--- src/rtl/tdma_nd_pkg.sv ---
// tdma_nd_pkg: shared types for the N-dimensional tDMA address generator
package tdma_nd_pkg;
  localparam int NUM_DIM  = 4;
  localparam int ADDR_W   = 64;
  localparam int DIM_W    = 32;
  localparam int STRIDE_W = 32;
  typedef logic [ADDR_W-1:0] addr_t;
  typedef logic [DIM_W-1:0] dim_t;
  typedef logic [STRIDE_W-1:0] stride_t;
  typedef struct packed {
    addr_t                   addr;
    dim_t    [NUM_DIM-1:0]   shape;
    stride_t [NUM_DIM-1:0]   stride;
  } nd_req_t;
  typedef enum logic {IDLE, RUN} state_e;
endpackage

--- src/rtl/tdma_nd_dim_ctr.sv ---
// tdma_nd_dim_ctr: per-dimension loop counter with final-index flag
module tdma_nd_dim_ctr #(
  parameter int DimWidth = 32
) (
  input  logic                clk_i,
  input  logic                rst_i,
  input  logic                clr_i,
  input  logic                inc_i,
  input  logic                wrap_i,
  input  logic [DimWidth-1:0] shape_i,
  output logic                final_o
);
  logic [DimWidth-1:0] ctr_q, ctr_d;
  // a zero shape behaves as one, so its only index is 0
  assign final_o = ctr_q == ((shape_i == '0) ? '0 : shape_i - DimWidth'(1));
  // clear on accept or when a higher dimension advances, else count up
  always_comb ctr_d = (clr_i || wrap_i) ? '0 : inc_i ? ctr_q + DimWidth'(1) : ctr_q;
  // counter register
  always_ff @(posedge clk_i or posedge rst_i)
    if (rst_i) ctr_q <= '0;
    else ctr_q <= ctr_d;
endmodule

--- src/rtl/tdma_nd_addr_gen.sv ---
// tdma_nd_addr_gen: N-dimensional strided address stream generator
module tdma_nd_addr_gen
  import tdma_nd_pkg::*;
#(
  parameter int NumDim      = NUM_DIM,
  parameter int AddrWidth   = ADDR_W,
  parameter int DimWidth    = DIM_W,
  parameter int StrideWidth = STRIDE_W
) (
  input  logic                          clk_i,
  input  logic                          rst_i,
  input  logic                          req_valid_i,
  output logic                          req_ready_o,
  input  logic [AddrWidth-1:0]          req_addr_i,
  input  logic [NumDim*DimWidth-1:0]    req_shape_i,
  input  logic [NumDim*StrideWidth-1:0] req_stride_i,
  input  logic                          abort_i,
  output logic                          addr_valid_o,
  input  logic                          addr_ready_i,
  output logic [AddrWidth-1:0]          addr_o,
  output logic [NumDim-1:0]             addr_last_o,
  output logic                          done_o,
  output logic                          aborted_o
);
  state_e                         state_q, state_d;
  logic [AddrWidth-1:0]           addr_q, addr_d, inc;
  logic [NumDim*DimWidth-1:0]     shape_q, shape_d;
  logic [NumDim*StrideWidth-1:0]  stride_q, stride_d;
  logic                           done_q, done_d, aborted_q, aborted_d;
  logic [NumDim-1:0]              fin, last, adv;
  logic                           hs, acc, all_last;
  assign req_ready_o  = state_q == IDLE;
  assign addr_valid_o = state_q == RUN;
  assign addr_o       = addr_q;
  assign addr_last_o  = addr_valid_o ? last : '0;
  assign done_o       = done_q;
  assign aborted_o    = aborted_q;
  assign hs           = addr_valid_o & addr_ready_i;
  assign acc          = req_valid_i & req_ready_o;
  assign all_last     = last[NumDim-1];
  for (genvar g = 0; g < NumDim; g++) begin : g_dim
    if (g == 0) begin : g_lo
      assign last[g] = fin[g];
      assign adv[g]  = !fin[g];
    end else begin : g_hi
      assign last[g] = last[g-1] & fin[g];
      assign adv[g]  = last[g-1] & !fin[g];
    end
    tdma_nd_dim_ctr #(.DimWidth(DimWidth)) u_ctr (
      .clk_i   (clk_i),
      .rst_i   (rst_i),
      .clr_i   (acc),
      .inc_i   (hs & !all_last & adv[g]),
      .wrap_i  (hs & !all_last & last[g]),
      .shape_i (shape_q[g*DimWidth +: DimWidth]),
      .final_o (fin[g])
    );
  end
  // stride of the single advancing dimension, sign-extended to address width
  always_comb begin
    inc = '0;
    for (int d = 0; d < NumDim; d++)
      if (adv[d]) inc = AddrWidth'($signed(stride_q[d*StrideWidth +: StrideWidth]));
  end
  // descriptor accept, address advance, completion and abort
  always_comb begin
    state_d   = state_q;
    addr_d    = addr_q;
    shape_d   = shape_q;
    stride_d  = stride_q;
    done_d    = 1'b0;
    aborted_d = 1'b0;
    if (acc) begin
      addr_d   = req_addr_i;
      shape_d  = req_shape_i;
      stride_d = req_stride_i;
      done_d   = req_shape_i == '0;
      state_d  = (req_shape_i == '0) ? IDLE : RUN;
    end else if (state_q == RUN) begin
      addr_d    = (hs && !all_last) ? addr_q + inc : addr_q;
      done_d    = (hs && all_last) || abort_i;
      aborted_d = abort_i && !(hs && all_last);
      state_d   = ((hs && all_last) || abort_i) ? IDLE : RUN;
    end
  end
  // controller state and registered outputs
  always_ff @(posedge clk_i or posedge rst_i)
    if (rst_i) begin
      state_q   <= IDLE;
      addr_q    <= '0;
      shape_q   <= '0;
      stride_q  <= '0;
      done_q    <= 1'b0;
      aborted_q <= 1'b0;
    end else begin
      state_q   <= state_d;
      addr_q    <= addr_d;
      shape_q   <= shape_d;
      stride_q  <= stride_d;
      done_q    <= done_d;
      aborted_q <= aborted_d;
    end
endmodule

--- config.mk ---
export PLATFORM = ihp-sg13g2
export DESIGN_NAME = tdma_nd_addr_gen
export DESIGN_NICKNAME = d
export VERILOG_FILES = /design/src/rtl/tdma_nd_pkg.sv /design/src/rtl/tdma_nd_dim_ctr.sv /design/src/rtl/tdma_nd_addr_gen.sv
export SDC_FILE = /design/constraint.sdc
export NUM_CORES = 2
export LEC_CHECK = 0
export ABC_AREA = 1
export BUFFER_PORTS_ARGS = -buffer_cell sg13g2_buf_2
export CAP_MARGIN = 20
export CORE_MARGIN = 30
export CORE_UTILIZATION = 38
export CTS_CLUSTER_SIZE = 5
export DETAILED_ROUTE_END_ITERATION = 12
export GPL_ROUTABILITY_DRIVEN = 0
export HOLD_SLACK_MARGIN = 0.02
export PLACE_DENSITY = 0.62
export SKIP_CTS_REPAIR_TIMING = 1
export SYNTH_ARGS = -nofsm -noshare
export SYNTH_HDL_FRONTEND = slang
export SYNTH_SLANG_ARGS = --single-unit
export TNS_END_PERCENT = 5
--- constraint.sdc ---
create_clock -name clk_i -period 12.3 [get_ports clk_i]
set_clock_uncertainty 0.15 [all_clocks]
set_input_delay 1.845 -clock clk_i [delete_from_list [all_inputs] [get_ports clk_i]]
set_output_delay 1.845 -clock clk_i [all_outputs]
set_load 0.05 [all_outputs]
Word level (Yosys, flattened, before mapping)
Index checks and enable logic that the tools add are counted.
W data, S select, Z words.
- add/subtract/negate cells: 9
- eq/ne operators: 4
- multiplexer cells: 28
- bitwise gates (word level): 18
- reduce and logical (&&, ||, !) cells: 26
- operators by type and width (kind ; number):
    $mux W64 ; 7
    $mux W32 ; 12
    $add A32 B1 Y32 const B ; 4
    $eq A32 B32 Y1 ; 4
    $logic_not A128 Y1 ; 1
    $logic_not A32 Y1 ; 4
    $sub A32 B1 Y32 const B ; 4
    $add A64 B64 Y64 ; 1
    $and A1 B1 Y1 ; 17
    $reduce_bool A2 Y1 ; 6
    $mux W1 ; 8
    $logic_not A1 Y1 ; 6
    $logic_or A1 B1 Y1 ; 5
    $mux W4 ; 1
    $logic_and A1 B1 Y1 ; 3
    $reduce_and A2 Y1 ; 1
    $not A1 Y1 ; 1
- bits in registers: 451
- input port bits: 325
- word-level logic and storage cells: 95

Longest topological paths before layout
- word-level depth: 12
- gate-level depth with buffers: 72
- mapped depth without buffers: 70

Modules after synthesis
A second synthesis with hierarchy kept.
- cells, all modules: 3725
- area, all modules: 50771.4 um2
- by module, submodules not included (module ; instances ; cells an instance ; area each (um2) ; seq. area each (um2)):
    tdma_nd_addr_gen ; 1 ; 2021 ; 31546.0 ; 15823.4
    tdma_nd_dim_ctr ; 4 ; 426 ; 4806.3 ; 1567.6

Worst setup path after synthesis
No wires, ideal clock.
- kind: register to output
- start point: register shape_q[0]
- end point: output port addr_last_o[3]
- arrival time: 3.655 ns
- data required time: 10.305 ns
- setup slack: 6.650 ns
- cell stages (with the launch flop): 28
- buffers on the path: 8
- cell sequence: dfrbpq_1 nor2_2 nand4_1 buf_4 nor3_2 nand4_1 buf_4 nor3_2 buf_8 nand4_1 buf_4 nor3_2 buf_8 nand4_1 nor2_1 nand3_1 nand2_1 nand2_1 xnor2_1 inv_1 nand3_1 buf_8 buf_1 buf_1 nor2_1 and2_1 and2_1 and2_1
- word-level cells in the longest chain between the ends: 7
- ends and longest elaborated chain (element ; line ; text):
    from (decl) ; tdma_nd_addr_gen.sv:27 ; logic [NumDim*DimWidth-1:0] shape_q, shape_d;
    from (signal assigned) ; tdma_nd_addr_gen.sv:98 ; shape_q <= shape_d;
    $sub A32 B1 Y32 or $logic_not A32 Y1 (tied branches) ; tdma_nd_dim_ctr.sv:15 ; assign final_o = ctr_q == ((shape_i == '0) ? '0 : shape_i - DimWidth'(1));
    $mux W32 (*) ; tdma_nd_dim_ctr.sv:15 ;
    $eq A32 B32 Y1 (*) ; tdma_nd_dim_ctr.sv:15 ;
    $and A1 B1 Y1 (*) (3 in series) ; tdma_nd_addr_gen.sv:46 ; assign last[g] = last[g-1] & fin[g];
    $mux W4 (*) ; tdma_nd_addr_gen.sv:35 ; assign addr_last_o = addr_valid_o ? last : '0;
    to (decl) ; tdma_nd_addr_gen.sv:21 ; output logic [NumDim-1:0] addr_last_o,
Every way passes the cells marked *; elsewhere a longest branch is shown, timed or not.

Worst setup path after layout
- start point: register shape_q[32]
- end point: register addr_q[57], in the netlist addr_o[57]
- word-level cells in the longest chain between the ends: 12
- ends and longest elaborated chain (element ; line ; text):
    $sub A32 B1 Y32 or $logic_not A32 Y1 (tied branches) ; tdma_nd_dim_ctr.sv:15 ;
    $mux W32 (*) ; tdma_nd_dim_ctr.sv:15 ;
    $eq A32 B32 Y1 (*) ; tdma_nd_dim_ctr.sv:15 ;
    $logic_not A1 Y1 ; tdma_nd_addr_gen.sv:47 ; assign adv[g] = last[g-1] & !fin[g];
    $and A1 B1 Y1 ; tdma_nd_addr_gen.sv:47 ;
    $mux W64 (3 in series) ; tdma_nd_addr_gen.sv:63 ; if (adv[d]) inc = AddrWidth'($signed(stride_q[d*StrideWidth +: StrideWidth]));
    $add A64 B64 Y64 ; tdma_nd_addr_gen.sv:80 ; addr_d = (hs && !all_last) ? addr_q + inc : addr_q;
    $mux W64 ; tdma_nd_addr_gen.sv:80 ;
    $mux W64 ; tdma_nd_addr_gen.sv:79 ; end else if (state_q == RUN) begin
    $mux W64 ; tdma_nd_addr_gen.sv:73 ; if (acc) begin
    to (signal assigned) ; tdma_nd_addr_gen.sv:97 ; addr_q <= addr_d;
    to (decl) ; tdma_nd_addr_gen.sv:26 ; logic [AddrWidth-1:0] addr_q, addr_d, inc;
Every way passes the cells marked *; elsewhere a longest branch is shown, timed or not. The select of a mux whose other input is x is not followed.
A chain may end at the register's enable or synchronous reset.

==> results.py <==
metrics = {
    "floorplan": {
        "pin_count": 397,
        "n_tap_cell": 0,
        "die_area_um2": 188500,
        "std_cell_rows": 98,
        "die_y_um": 434.1,
        "core-area_um2": 138300,
        "die_w_um": 434.1,
        "start_util_pct": 38.45,
    },
    "finish": {
        "multi_input_area_um2": 25600,
        "num-fill-cells": 8524,
        "nNetsFinal": 4603,
        "seq_area_um2": 22090,
        "drive_gt1_share_pct": 15.67,
        "antennaDiodeCount": 0,
        "syn_to_final_growth_pct": 14.53,
    },
    "grt": {
        "metal4_usage_pct": 0.09893,
        "grt_pass1_wl_mm": 192.4,
        "grt_usage_pct": 8.836,
        "use_metal3_pct": 14.81,
        "antenna_found_initial": 0,
        "grt_pass1_vias": 26444,
        "grt_use_metal2_pct": 20.99,
        "grt-busiest-layer": "Metal2",
        "gr-total-overflow": 0,
        "grt_max_degree": 17,
    },
    "placed_design": {
        "port-buffer-count": 396,
        "hpwl_mm": 109.2,
    },
    "power": {
        "power.density_nw_per_um2": 101.5,
        "power.leakage_nw": 5178,
        "ir_drop_v": 0.005693,
    },
    "run_status": {
        "outcome": "complete, but fails checks",
        "failed_checks": "max-fanout violations",
    },
    "timing": {
        "drv_fanout": 1,
        "setup-tns-final_ps": 0,
        "worstMarginPinSlew_ps": 723.7,
        "rsz0062_at_grt": "no",
        "drv_slew": 0,
        "hold-worst-slack_ps": 128.3,
        "hold_violations": 0,
        "relSlewSlack_pct": 71.14,
        "finalSetupViolCount": 0,
        "period_share_pct": 56.69,
        "min_period_ps": 6973,
        "fmax_mhz": 143.4,
    },
    "setup_path": {
        "arrival_ps": 7040,
        "crit_buf_inv": 4,
        "setup.worst_path.class": "register to register",
        "end_kind": "register",
        "crit_family": "simple AND/OR/NAND/NOR gates",
        "crit_required_ps": 12360,
        "cp_max_fo": 8,
        "critPathLaunch": "shape_q[32]",
        "cpMaxStageDelayCell": "nand3_1",
        "crit_path_start_kind": "register",
        "reg2reg_from": "shape_q[32]",
        "cpPeakStageDelay_ps": 580,
        "worst_path_most_repeated_cell": "nand2_2",
    },
    "route": {
        "vias": 26100,
        "dr.pass1.iters": 5,
        "postRouteAntennaNets": 0,
        "vias_per_cell": 6.094,
        "wirelength_mm": 131.6,
        "drc": 0,
        "wl_per_cell_um": 30.73,
        "drt_iter0_markers": 1259,
    },
    "hold_path": {
        "hold_class": "register to register",
        "hold_start": "g_dim[3].u_ctr.ctr_q[2]",
    },
    "clock_network": {
        "h-tree-depth": 4,
        "cts-root-buf": "buf_16",
        "worst_skew_pair.late_latency_ps": 360,
        "clk_pin_slew_worst_paths_ps": 20,
        "cts.sink_count": 451,
        "cts_buffer_depth": 3,
        "numCtsBuffers": 108,
        "cts_tree": "done",
    },
    "logic_synthesis": {
        "synthTopCellsByArea": "dfrbpq_1, nand2_1, mux2_1",
        "yosysSeqAreaShare_pct": 41.54,
        "synthesis.nets": 4046,
        "syn_area_per_cell_um2": 14.29,
        "synthFlopType": "dfrbpq_1",
        "synth_seq_cells": 451,
        "synth_top_area_share_pct": 41.54,
        "yosysWarnings": 1,
        "synth_most_common_cell": "nand2_1",
        "synth_area_um2": 53190,
        "synth_cell_type_count": 36,
        "yosys.area.top_type": "dfrbpq_1",
        "synthCells": 3721,
        "ys_top_cells_by_count": "nand2_1, inv_1, dfrbpq_1",
    },
    "run": {
        "max-cap-violations": 0,
    },
}
[routing by layer]
layer / routed length [um] / vias to the layer above
Metal5: 0 / -
Metal4: 4884 / 0
Metal3: 60300 / 577
Metal2: 66430 / 11946
Metal1: - / 13577
[registers in the layout, indices dropped and copies added (netlist names)]
name               count
addr_o                64
g_dim.u_ctr.ctr_q    128
stride_q             128
done_o                 1
aborted_o              1
addr_valid_o           1
shape_q              128
[placed cells by master (no fill, tap or decap), types with 7 or more instances in the layout]
| cell type | count |
|---|---|
| a22oi_1 | 16 |
| inv_2 | 17 |
| buf_1 | 252 |
| and2_1 | 31 |
| o21ai_1 | 242 |
| a21oi_1 | 240 |
| nand3b_1 | 8 |
| xnor2_1 | 200 |
| nand2b_1 | 27 |
| nand2_1 | 567 |
| nor2b_2 | 7 |
| a221oi_1 | 30 |
| nor2b_1 | 28 |
| dfrbpq_1 | 451 |
| a21o_1 | 55 |
| buf_16 | 113 |
| inv_1 | 458 |
| nor3_2 | 14 |
| xor2_1 | 14 |
| nor2_1 | 433 |
| nor2_2 | 18 |
| nand3_1 | 143 |
| nand2_2 | 89 |
| mux2_1 | 181 |
| nor4_1 | 55 |
| buf_2 | 396 |
| nor3_1 | 104 |
| nand4_1 | 72 |
[cell families (layout without fill, tap and decap cells)]
group	Yosys count	after routing	synth area share [%]
compound gates	584	584	10.71
simple gates	1607	1607	25.19
mux	187	187	6.400
flops	451	451	41.54
xor+xnor	214	214	5.840
buf+inv	678	1240	10.32
[final timing paths]
| path | endpoint | slack, ps | depth (start not counted) |
|---|---|---|---|
| hold reg to reg | g_dim[3].u_ctr.ctr_q[2] | 130 | 2 |
| min in group asynchronous | shape_q[69] | 1810 | 2 |
| setup / recovery | addr_o[57] | 5330 | 56 |
| hold / removal | g_dim[3].u_ctr.ctr_q[2] | 130 | 2 |
| max in group asynchronous | addr_o[36] | 8210 | 10 |
| setup reg to reg | addr_o[57] | 5330 | 56 |
[worst min-delay path, cell delays in order (launching register included)]
cell      delay (ps)
dfrbpq_1         170
a21oi_1           40
nor3_1            30
[through the flow]
step           util (%)  power (mW)  cells  setup slack (ps)  cell area (um2)
3_5_place_dp      40.31       4.292   4168              5274            55760
2_1_floorplan         -       3.898   3721              2518            53190
4_1_cts           44.03       6.205   4283              5203            60920
6_report          44.03       6.184   4283              5327            60920
5_1_grt           44.03       6.466   4283              4390            60920
3_3_place_gp      40.31       4.290   4168              5337            55760
[power by group]
group	internal [mW]	switching (mW)	total, mW
logic	0.638	1.06	1.70
registers	2.41	0.173	2.59
clock network	1.34	0.563	1.90
[area by class of cell]
class / instances / area share, %
clock buffer: 114 / 8.453
clock inverter: 1 / 0.008935
inverter: 477 / 4.340
multi-input combinational: 2592 / 42.03
sequential: 451 / 36.27
timing repair buffer: 648 / 8.900
Note: power is estimated with default switching activity, not from simulation.
